## config.mk

```make
export PLATFORM = ihp-sg13g2
export DESIGN_NAME = alu_arbiter
export DESIGN_NICKNAME = d
export VERILOG_FILES = /design/src/rtl/alu_arbiter.sv
export SDC_FILE = /design/constraint.sdc
export NUM_CORES = 1
export LEC_CHECK = 0
export ABC_AREA = 1
export BUFFER_PORTS_ARGS = -buffer_cell sg13g2_buf_4
export CAP_MARGIN = 20
export CORE_MARGIN = 18
export CORE_UTILIZATION = 51
export DETAILED_ROUTE_END_ITERATION = 8
export PLACE_DENSITY = 0.92
export SYNTH_ARGS = -nofsm -noshare
export SYNTH_HDL_FRONTEND = slang
export SYNTH_SLANG_ARGS = --single-unit
```

## constraint.sdc

```tcl
create_clock -name clk_i -period 1.1 [get_ports clk_i]
set_input_delay 0.055 -clock clk_i [delete_from_list [all_inputs] [get_ports clk_i]]
set_output_delay 0.055 -clock clk_i [all_outputs]
set_load 0.02 [all_outputs]
```

## src/rtl/alu_arbiter.sv

```systemverilog
// alu_arbiter: round-robin sharing of one combinational ALU between two requesters, tagged response.
// Optional per-requester grant counters are enabled with `define ALU_ARB_STATS_EN.
module alu_arbiter #(
    parameter int ALU_LAT = 1,
    parameter int MUL_LAT = 3
) (
    input  logic        clk_i,
    input  logic        rst_i,
    input  logic        req0_valid_i,
    output logic        req0_ready_o,
    input  logic [31:0] req0_data1_i,
    input  logic [31:0] req0_data2_i,
    input  logic [2:0]  req0_ctrl_i,
    input  logic        req1_valid_i,
    output logic        req1_ready_o,
    input  logic [31:0] req1_data1_i,
    input  logic [31:0] req1_data2_i,
    input  logic [2:0]  req1_ctrl_i,
    output logic [31:0] alu_data1_o,
    output logic [31:0] alu_data2_o,
    output logic [2:0]  alu_ctrl_o,
    input  logic [31:0] alu_data_i,
    input  logic        alu_zero_i,
    output logic        rsp_valid_o,
    input  logic        rsp_ready_i,
    output logic        rsp_id_o,
    output logic [31:0] rsp_data_o,
    output logic        rsp_zero_o
`ifdef ALU_ARB_STATS_EN
    ,
    output logic [15:0] stat_grant0_o,
    output logic [15:0] stat_grant1_o
`endif
);

    localparam logic [2:0] OP_MUL = 3'b110;

    typedef enum logic [1:0] {
        IDLE = 2'd0,
        EXEC = 2'd1,
        RESP = 2'd2
    } state_t;

    // Latency parameters outside 1..15 are pulled into range so the 4-bit counter never stalls.
    function automatic logic [3:0] clamp_lat(input int lat);
        if (lat < 1) return 4'd1;
        if (lat > 15) return 4'd15;
        return lat[3:0];
    endfunction

    localparam logic [3:0] ALU_CNT = clamp_lat(ALU_LAT);
    localparam logic [3:0] MUL_CNT = clamp_lat(MUL_LAT);

    state_t      state;
    state_t      state_nxt;
    logic [3:0]  cnt;
    logic        last_grant;
    logic        grant1;
    logic        accept;
    logic [31:0] sel_data1;
    logic [31:0] sel_data2;
    logic [2:0]  sel_ctrl;

    // Requester 1 wins when it is alone, or on a tie when requester 0 was served last.
    always_comb begin
        grant1    = req1_valid_i && (!req0_valid_i || !last_grant);
        accept    = (state == IDLE) && !rst_i && (req0_valid_i || req1_valid_i);
        sel_data1 = grant1 ? req1_data1_i : req0_data1_i;
        sel_data2 = grant1 ? req1_data2_i : req0_data2_i;
        sel_ctrl  = grant1 ? req1_ctrl_i  : req0_ctrl_i;
    end

    always_ff @(posedge clk_i) begin
        if (rst_i) state <= IDLE;
        else       state <= state_nxt;
    end

    always_comb begin
        state_nxt = state;
        unique case (state)
            IDLE:    if (accept) state_nxt = EXEC;
            EXEC:    if (cnt == 4'd1) state_nxt = RESP;
            RESP:    if (rsp_ready_i) state_nxt = IDLE;
            default: state_nxt = IDLE;
        endcase
    end

    always_comb begin
        req0_ready_o = 1'b0;
        req1_ready_o = 1'b0;
        if (accept) begin
            req0_ready_o = !grant1;
            req1_ready_o = grant1;
        end
    end

    always_ff @(posedge clk_i) begin
        if (rst_i) begin
            cnt         <= 4'd0;
            last_grant  <= 1'b1;
            alu_data1_o <= 32'd0;
            alu_data2_o <= 32'd0;
            alu_ctrl_o  <= 3'd0;
            rsp_valid_o <= 1'b0;
            rsp_id_o    <= 1'b0;
            rsp_data_o  <= 32'd0;
            rsp_zero_o  <= 1'b0;
        end else begin
            unique case (state)
                IDLE: if (accept) begin
                    alu_data1_o <= sel_data1;
                    alu_data2_o <= sel_data2;
                    alu_ctrl_o  <= sel_ctrl;
                    last_grant  <= grant1;
                    rsp_id_o    <= grant1;
                    cnt         <= (sel_ctrl == OP_MUL) ? MUL_CNT : ALU_CNT;
                end
                EXEC: begin
                    cnt <= cnt - 4'd1;
                    if (cnt == 4'd1) begin
                        rsp_data_o  <= alu_data_i;
                        rsp_zero_o  <= alu_zero_i;
                        rsp_valid_o <= 1'b1;
                    end
                end
                RESP: if (rsp_ready_i) rsp_valid_o <= 1'b0;
                default: ;
            endcase
        end
    end

`ifdef ALU_ARB_STATS_EN
    function automatic logic [15:0] sat_inc(input logic [15:0] v);
        return (v == 16'hFFFF) ? v : v + 16'd1;
    endfunction

    always_ff @(posedge clk_i) begin
        if (rst_i) begin
            stat_grant0_o <= 16'd0;
            stat_grant1_o <= 16'd0;
        end else if (accept) begin
            if (grant1) stat_grant1_o <= sat_inc(stat_grant1_o);
            else        stat_grant0_o <= sat_inc(stat_grant0_o);
        end
    end
`endif

endmodule

```

==> results of run 1 <==
metal layers:
layer,vias up,track usage [%],part of all wire (%)
Metal2,2899,30.7,54
Metal4,2,0.225,4.0
Metal1,3249,-,-
Metal5,-,0,0.0094
Metal3,164,18.8,42
final cells by class:
type	instances	area [um^2]	share of cell area, %
timing repair buffer	431	6180	34.0
sequential	109	5350	29.4
multi-input combinational	476	4620	25.4
tie	109	791	4.35
clock buffer	17	749	4.12
inverter	79	472	2.60
clock inverter	3	16.3	0.0899
how the worst min path moves through the flow:
stage | to | slack (ns) | cells past startpoint
after global routing | alu_data2_o[4]$_SDFFE_PP0P_ | 0.002 | 5
after CTS | alu_data2_o[23]$_SDFFE_PP0P_ | 0.001 | 5
after floorplan | rsp_data_o[0]$_SDFFE_PP0P_ | 0.18 | 2
after detailed placement | state[1]$_SDFFE_PP0P_ | 0.25 | 2
final | alu_data2_o[23]$_SDFFE_PP0P_ | 0.02 | 5
after global placement | rsp_data_o[0]$_SDFFE_PP0P_ | 0.25 | 3
kinds of logic (layout without fill, tap and decap cells):
kind of cell | Yosys count | in the layout | share of synthesized area [%]
other | 1 | 109 | 0.0642
AO/OA/AOI/OAI | 147 | 147 | 14.2
buffers and inverters | 128 | 530 | 12.7
flip-flops | 109 | 109 | 47.3
AND/OR/NAND/NOR | 329 | 329 | 25.7
critical path, cell delays in order (launching register included):
cell and delay, ns:
dfrbpq_2 0.19, nand2_2 0.05, nand2_2 0.06, buf_8 0.09
buf_8 0.08, buf_8 0.07, nor2b_2 0.13, buf_8 0.10
cells in the final DEF, fill, tap and decap left out, drive strengths merged:
master,netlist,routed
nor4,1,1
buf,49,412
nor3,33,33
nor2b,1,1
a21oi,71,71
dfrbpq,109,109
nor2,72,72
o21ai,73,73
nand3,6,6
a22oi,1,1
a21o,2,2
dlygate4sd3,0,36
nand2b,2,2
inv,79,82
nand3b,1,1
nand2,212,212
or3,1,1
tiehi,1,109
sequential cells by signal, indices dropped and copies added, names as in the netlist:
signal and cells:
alu_ctrl_o 3, last_grant 1, rsp_zero_o 1, cnt 4
alu_data1_o 32, rsp_data_o 32, rsp_id_o 1, rsp_valid_o 1
state 2, alu_data2_o 32
where the power goes:
group | internal, mW | switching, mW
clock | 2.19 | 1.16
combinational | 1.73 | 1.75
sequential | 6.09 | 0.218
total | 10.0 | 3.13
timing repair:
action | in CTS | in global routing
pin swaps | 3 | 18
hold endpoints to repair | 35 | 0
hold buffers | 36 | 0
setup endpoints to repair | 13 | 60
setup buffers | 11 | 13
gates resized for setup | 14 | 69
==> metrics.txt, run 1 <==
Peak supply drop=23.4 mV; static leakage=426 nW; flops & latches, synth=109; initial antenna violation count=0; pwr/cell area=723 nW/um^2; post-DP HPWL=23.7 mm; Synth Cell Area=11300 um^2; placed cells=1146; largest net degree at the start of global routing=17; final period utilization=102%; Final min period=1.12 ns; deepest clock path buffer count=2; # IOs=276; Crit Reg-Reg Endpoint=cnt[1]$_SDFFE_PP0P_; reg2reg path depth=11; CP endpoint kind=primary output; Max Slew Vio Count=0; MaxCap Viol Count=0; # nets final=1395; worst setup margin=-0.0200 ns; RSZ-0062 raised after global routing=true; RD Place Congestion=0.594; max-fanout violation count=1; Mean Syn Cell Area=15.8 um^2; final setup fails=1; total number of vias=6314; CTS Sinks=109; WL Metal4=1.27 mm; root buf cell=buf_8; Post-Place Worst Slack=-0.0545 ns; htree depth=4; crit path capture=req0_ready_o; Hold Path Origin=req0_data2_i[23]; num tapcells=0; hold_ws=0.0176 ns; share of layout cells above drive strength 1=42.0%; outcome=finished, violations left; Most used DFF post-synth=dfrbpq_1; Syn Inst Count=714; final wirelength=32.0 mm; final non-filler cell total=1224; setup_tns=-0.0200 ns; largest area contributor in the netlist=dfrbpq_1; final hold viol count=0; Die Footprint=34200 um^2; Worst Setup SP=last_grant$_SDFFE_PP1P_; WL Metal3=13.5 mm; GRT Total Usage=12.1%; Synth warnings=1; Num CTS Buffers=17; register area share after synthesis=47.3%; Unique masters post-synth=27; Worst-Margin Slew=0.248 ns; CTS tree=built; wl on Metal2=17.2 mm; vias in the first global route=6450; die width=185 um; first-pass GRT wire length=46.4 mm; fill count=792; violated checks=max-fanout violations, negative setup slack; FF-to-FF Start=last_grant$_SDFFE_PP1P_; Clock transition at path regs=0.03 ns; Initial Utilization=51.7%; post-synth top area share=47.3%; worst setup path category=flip-flop to primary output; global route total overflow=0; n_diodes=0; power consumption=13.1 mW; FF-to-FF setup slack=0.02 ns; Layout area overhead=60.8%; WP data arrival=1.07 ns; Remaining DRCs=0; critical path data required time=1.04 ns; wire per inst=26.2 um; Worst Path Max Fanout=7; Clock Latency Late Sink=0.30 ns; Synth area leaders=dfrbpq_1, nand2_1, a21oi_2, o21ai_1, nand2_2; Detail Route Antenna Nets=0; PortBufs=275; Finished Cell Area=18200 um^2; DR pass1 iterations=4; # rows=39; Die Ht=185 um; top-count cell post-synth=nand2_1; initial DRC count=289; Max-slew headroom=90.1%; Worst Setup Start Kind=flip-flop; final core occ=83.1%; worst hold path class=primary input to flip-flop; Clock Skews=0.00861 ns; synth cell count leaders=nand2_1, dfrbpq_1, inv_1, o21ai_1, nor2_1; vias per inst=5.16; Placement Cell Area=16100 um^2; maximum clock frequency=893 MHz; core area=21900 um^2
(Power assumes the default switching activity.)
==> inputs of run 2 (changes only) <==
--- a/config.mk
+++ b/config.mk
@@ -9,9 +9,10 @@
 export BUFFER_PORTS_ARGS = -buffer_cell sg13g2_buf_4
 export CAP_MARGIN = 20
 export CORE_MARGIN = 18
-export CORE_UTILIZATION = 51
+export CORE_UTILIZATION = 50
 export DETAILED_ROUTE_END_ITERATION = 8
-export PLACE_DENSITY = 0.92
+export PLACE_DENSITY = 0.91
+export RECOVER_POWER = 50
 export SYNTH_ARGS = -nofsm -noshare
 export SYNTH_HDL_FRONTEND = slang
 export SYNTH_SLANG_ARGS = --single-unit
==> metrics.txt, run 2 (synthesis results as in run 1) <==
Clock power frac=25.6% (+0.2 points); Crit Reg-Reg Endpoint=alu_data1_o[30]$_SDFFE_PP0P_; WP data arrival=1.31 ns (+0.24 ns); Peak supply drop=22.2 mV (-5.1%); Hold Path Depth=4 (-1); Layout area overhead=56.4%; GRT Total Usage=11.8% (-0.26 points); Comb pwr share=25.9% (-0.7 points); Remaining DRCs=0 (unchanged); Worst Setup Start Kind=flip-flop; share of layout cells above drive strength 1=35.3% (-6.7 points); WHS Endpoint=cnt[0]$_SDFFE_PP0P_; RSZ-0062 raised after global routing=true; setup_tns=-0.0858 ns (-0.0658 ns); Placement Cell Area=15900 um^2 (-0.80%); final wirelength=32.8 mm (+2.5%); num tapcells=0 (unchanged); static leakage=459 nW (+7.7%); largest net degree at the start of global routing=17 (unchanged); MaxCap Viol Count=0 (unchanged); commonest non-fill, non-tap cell in the layout=buf_4; Top Registers=alu_data1_o: 32 flops, alu_data2_o: 32 flops, rsp_data_o: 32 flops; # IOs=276 (unchanged); Pint=9.83 mW (-1.7%); outcome=finished, violations left; most frequent cells in the layout=buf_4, nand2_1, buf_1; pwr/cell area=734 nW/um^2 (+1.5%); Clock Skews=0.00647 ns (-0.00214 ns); max-fanout violation count=1 (unchanged); Switching Fraction=24.2% (+0.36 points); reg2reg path depth=8 (-3); core area=22100 um^2 (+0.97%); CTS Sinks=109 (unchanged); first-pass GRT wire length=45.8 mm (-1.2%); n_diodes=0 (unchanged); FF-to-FF Start=last_grant$_SDFFE_PP1P_; Initial Utilization=51.2% (-0.50 points); total number of vias=6354 (+0.63%); Clock transition at path regs=0.03 ns (about the same); final period utilization=104% (+2.1 points); Die Footprint=34700 um^2 (+1.6%); final hold viol count=0 (unchanged); vias per inst=5.21 (+0.96%); violated checks=max-fanout violations, negative setup slack; FF-to-FF setup slack=-0.04 ns (-0.06 ns); # rows=39 (unchanged); Detail Route Antenna Nets=0 (unchanged); post-DP HPWL=23.5 mm (-0.79%); Max-slew headroom=88.8% (-1.3 points); root buf cell=buf_8; maximum clock frequency=875 MHz (-2.0%); critical path data required time=1.27 ns (+0.23 ns); Worst-Margin Slew=0.280 ns (+0.0316 ns); sequential share of power=48.5% (+0.5 points); Worst Path Max Fanout=6 (-1); worst hold path class=primary input to flip-flop; die width=186 um (+0.80%); global route total overflow=0 (unchanged); Clock Latency Late Sink=0.30 ns (about the same); worst setup margin=-0.0433 ns (-0.0233 ns); Max Slew Vio Count=0 (unchanged); final setup fails=4 (+3); Final min period=1.14 ns (+0.0233 ns); Finished Cell Area=17700 um^2 (-2.8%); sw power=3.14 mW (+0.23%); Num CTS Buffers=17 (unchanged); initial antenna violation count=0 (unchanged); Die Ht=186 um (+0.80%); # nets final=1391 (-0.29%); Hold Path Origin=rst_i; wire per inst=26.9 um (+2.8%); DR pass1 iterations=5 (+1); worst setup path category=flip-flop to flip-flop; initial DRC count=441 (+53%); PortBufs=275 (unchanged); vias in the first global route=6317 (-2.1%); htree depth=4 (unchanged); CTS tree=built; CP endpoint kind=flip-flop; RD Place Congestion=0.593 (about the same); deepest clock path buffer count=2 (unchanged)
-- run 2: changes by cell type in the layout (fill, tap and decap cells not counted), moves of 2 or more --
cell	change
nand2_2	-8
nor2_1	-18
buf_16	+4
buf_4	-89
buf_2	-2
buf_8	-2
buf_1	+82
dlygate4sd3_1	+3
a21oi_1	+5
nand2_1	+8
a21oi_2	-5
nor2_2	+18
-- run 2: timing repair --
| action | in CTS | in global routing |
|---|---|---|
| setup endpoints to repair | 9 | 92 |
| pin swaps | 4 | 28 |
| hold buffers | 39 | 0 |
| hold endpoints to repair | 38 | 0 |
| gates resized for setup | 18 | 94 |
| setup buffers | 10 | 23 |
-- run 2: per-stage QoR --
stage               power [mW]  utilization, %  worst slack [ns]  instances  hold slack (ns)
finish                    13.0            80.0           -0.0433       1220           0.0175
global route              13.4            80.0           -0.0986       1220          0.00256
CTS                       12.7            79.4           -0.0113       1201         0.000515
detailed placement        9.25            72.2           -0.0374       1132            0.232
global placement          9.15            72.2            0.0691       1131            0.228
floorplan                 8.13               -             0.178        822            0.178
-- run 2: worst max-delay path: stages, from the launching register on --
cell,delay [ns]
dfrbpq_2,0.19
nand2_2,0.06
nand2_2,0.12
buf_2,0.12
buf_8,0.08
buf_1,0.10
o21ai_1,0.17
nand2_2,0.09
a21oi_2,0.08
-- run 2: how the worst max path moves through the flow --
stage | end | slack, ns | startpoint
detailed placement | alu_data1_o[0]$_SDFFE_PP0P_ | -0.04 | last_grant$_SDFFE_PP1P_
finish | alu_data1_o[30]$_SDFFE_PP0P_ | -0.04 | last_grant$_SDFFE_PP1P_
CTS | alu_data1_o[19]$_SDFFE_PP0P_ | -0.01 | last_grant$_SDFFE_PP1P_
floorplan | last_grant$_SDFFE_PP1P_ | 0.18 | state[1]$_SDFFE_PP0P_
global placement | rsp_data_o[10]$_SDFFE_PP0P_ | 0.07 | state[1]$_SDFFE_PP0P_
global route | alu_data1_o[30]$_SDFFE_PP0P_ | -0.1 | last_grant$_SDFFE_PP1P_
-- run 2: cell type report --
type                       instances  area, um^2
timing repair buffer             427        5650
sequential                       109        5350
multi-input combinational        476        4630
fill                             822        4410
tie                              109         791
clock buffer                      17         749
inverter                          79         492
clock inverter                     3        16.3
-- run 2: power groups by stage --
stage	Combinational (mW)	Clock (mW)	Sequential [mW]
floorplan	1.58	0	6.54
global placement	2.84	0	6.32
detailed placement	2.91	0	6.34
CTS	3.10	3.34	6.29
global route	3.60	3.49	6.33
finish	3.35	3.32	6.29
-- run 2: layer usage --
layer | wire length (um) | share of wire (%) | vias up | global-route usage, %
Metal1 | - | - | 3239 | -
Metal4 | 1390 | 4.2 | 4 | 0.402
Metal2 | 17800 | 54 | 2906 | 30.2
Metal5 | 6 | 0.018 | - | 0
Metal3 | 13600 | 41 | 205 | 18.1
==> inputs of run 3 (changes only) <==
--- a/config.mk
+++ b/config.mk
@@ -6,7 +6,7 @@
 export NUM_CORES = 1
 export LEC_CHECK = 0
 export ABC_AREA = 1
-export BUFFER_PORTS_ARGS = -buffer_cell sg13g2_buf_4
+export BUFFER_PORTS_ARGS = -buffer_cell sg13g2_buf_2
 export CAP_MARGIN = 20
 export CORE_MARGIN = 18
 export CORE_UTILIZATION = 50
==> metrics.txt, run 3 (synthesis results as in run 1) <==
slowest cell on the critical path=dfrbpq_1; Clock power frac=26.6% (+1.0 points); Clock transition at path regs=0.03 ns (about the same); Clock Skews=0.00367 ns (-0.00280 ns); # nets final=1382 (-0.65%); CP max stage delay=0.19 ns (about the same); Finished Cell Area=16100 um^2 (-8.6%); vias per inst=5.00 (-4.1%); RD Place Congestion=0.597 (+0.69%); # rows=39 (unchanged); maximum clock frequency=910 MHz (+4.1%); Max-slew headroom=89.6% (+0.81 points); commonest non-fill, non-tap cell in the layout=buf_2; placed cells=1135 (+0.27%); worst setup path category=flip-flop to primary output; Crit Reg-Reg Endpoint=rsp_data_o[16]$_SDFFE_PP0P_; final hold viol count=0 (unchanged); deepest clock path buffer count=2 (unchanged); fill count=1007 (+23%); Layout area overhead=42.9%; critical path's top delay family=buffers and inverters; Die Ht=186 um (unchanged); Die Footprint=34700 um^2 (unchanged); RSZ-0062 raised after global routing=true; DR pass1 iterations=4 (-1); WP data arrival=1.04 ns (-0.27 ns); sequential share of power=50.3% (+1.8 points); worst path cell trace=nand2_2 > nand2_2 > buf_2 > buf_2 > nor2b_2 > buf_8; Comb pwr share=23.1% (-2.8 points); FF-to-FF Start=cnt[3]$_SDFFE_PP0P_; static leakage=499 nW (+8.7%); Hold Path Depth=5 (+1); setup_tns=0 ns (+0.0858 ns); CP endpoint kind=primary output; Num CTS Buffers=17 (unchanged); Metal3 usage=16.8% (-1.3 points); Clock Latency Late Sink=0.29 ns (about the same); htree depth=4 (unchanged); Pint=9.49 mW (-3.5%); Worst Path Max Fanout=6 (unchanged); global-route layer with the greatest usage=Metal2; first-pass GRT wire length=42.0 mm (-8.3%); Metal4 track demand over resource=0.182% (-0.22 points); root buf cell=buf_8; violated checks=max-fanout violations; FF-to-FF setup slack=0.03 ns (+0.07 ns); final wirelength=28.7 mm (-13%); Detail Route Antenna Nets=0 (unchanged); final period utilization=99.9% (-4.1 points); Worst-Margin Slew=0.260 ns (-0.0202 ns); num tapcells=0 (unchanged); CP bufs+invs=3 (unchanged); n_diodes=0 (unchanged); Initial Utilization=51.2% (unchanged); share of layout cells above drive strength 1=34.5% (-0.81 points); final core occ=73.1% (-6.9 points); worst hold path class=primary input to flip-flop; Switching Fraction=23.8% (-0.35 points); Remaining DRCs=0 (unchanged); initial DRC count=363 (-18%); Placement Cell Area=14400 um^2 (-9.6%); wire per inst=23.7 um (-12%); CTS tree=built; Hold Path Origin=req0_data1_i[8]; reg2reg path depth=7 (-1); total number of vias=6051 (-4.8%); most frequent cells in the layout=buf_2, nand2_1, buf_1; critical path data required time=1.04 ns (-0.23 ns); Max Slew Vio Count=0 (unchanged); Peak supply drop=7.18 mV (-68%); largest net degree at the start of global routing=17 (unchanged); max-fanout violation count=1 (unchanged); outcome=finished, violations left; # IOs=276 (unchanged); power consumption=12.5 mW (-4.0%); vias in the first global route=6133 (-2.9%); initial antenna violation count=0 (unchanged); sw power=2.97 mW (-5.3%); post-DP HPWL=22.1 mm (-5.9%); pwr/cell area=772 nW/um^2 (+5.1%); die width=186 um (unchanged); final setup fails=0 (-4); global route total overflow=0 (unchanged); MaxCap Viol Count=0 (unchanged); WHS Endpoint=alu_data1_o[8]$_SDFFE_PP0P_; GRT Metal2 Usage=27.1% (-3.2 points); core area=22100 um^2 (unchanged); PortBufs=275 (unchanged); Worst Setup Start Kind=flip-flop; GRT Total Usage=10.7% (-1.1 points); CTS Sinks=109 (unchanged); Top Registers=alu_data1_o: 32 flops, alu_data2_o: 32 flops, rsp_data_o: 32 flops; final non-filler cell total=1211 (-0.74%); Final min period=1.10 ns (-0.0446 ns)
==> run 3: worst max-delay path by stage <==
stage | from | end | cells past startpoint
5_1_grt | state[1]$_SDFFE_PP0P_ | req1_ready_o | 6
4_1_cts | state[0]$_SDFFE_PP0P_ | req0_ready_o | 6
3_3_place_gp | state[1]$_SDFFE_PP0P_ | alu_data1_o[18]$_SDFFE_PP0P_ | 7
6_report | last_grant$_SDFFE_PP1P_ | req0_ready_o | 6
2_1_floorplan | state[1]$_SDFFE_PP0P_ | last_grant$_SDFFE_PP1P_ | 6
3_5_place_dp | last_grant$_SDFFE_PP1P_ | alu_data2_o[13]$_SDFFE_PP0P_ | 8
==> run 3: per-layer routing <==
layer / wire, um / vias up
Metal4: 1170 / 4
Metal3: 12300 / 176
Metal2: 15200 / 2652
Metal1: - / 3219
Metal5: 54 / -
==> run 3: per-stage QoR <==
stage / setup WS, ns / hold WS [ns]
2_1_floorplan: 0.178 / 0.178
3_3_place_gp: 0.0608 / 0.248
4_1_cts: -0.00510 / 0.00148
5_1_grt: -0.0781 / 0.0140
6_report: 0.00128 / 0.0205
3_5_place_dp: 0.00393 / 0.252
==> run 3: timing repair <==
action / 4_1_cts / 5_1_grt
setup endpoints to repair: 4 / 99
pin swaps: 3 / 5
hold buffers: 38 / 0
endpoints found under the hold margin: 37 / 0
gates resized for setup: 13 / 68
cloned: 0 / 0
setup buffers: 12 / 8
==> run 3: cell type report <==
cell class                 instances  area (um^2)  area share (%)
tie                              109          791            4.90
inverter                          79          477            2.96
sequential                       109         5340            33.1
clock inverter                     3         16.3           0.101
multi-input combinational        476         4580            28.4
clock buffer                      17          749            4.64
timing repair buffer             418         4180            25.9
==> run 3: worst reg2reg max path, delay by kind of cell (launching register included) <==
| kind | cells | stage delay [ns] |
|---|---|---|
| and+or+nand+nor | 4 | 0.48 |
| buffers and inverters | 3 | 0.27 |
| DFF | 1 | 0.19 |
==> run 3: power groups by stage <==
stage                     sequential (mW)  combinational (mW)  clock [mW]
after floorplan                      6.54                1.58           0
after global placement               6.29                2.49           0
after detailed placement             6.31                2.55           0
after CTS                            6.26                2.73        3.34
after global routing                 6.30                3.13        3.49
final                                6.27                2.88        3.31
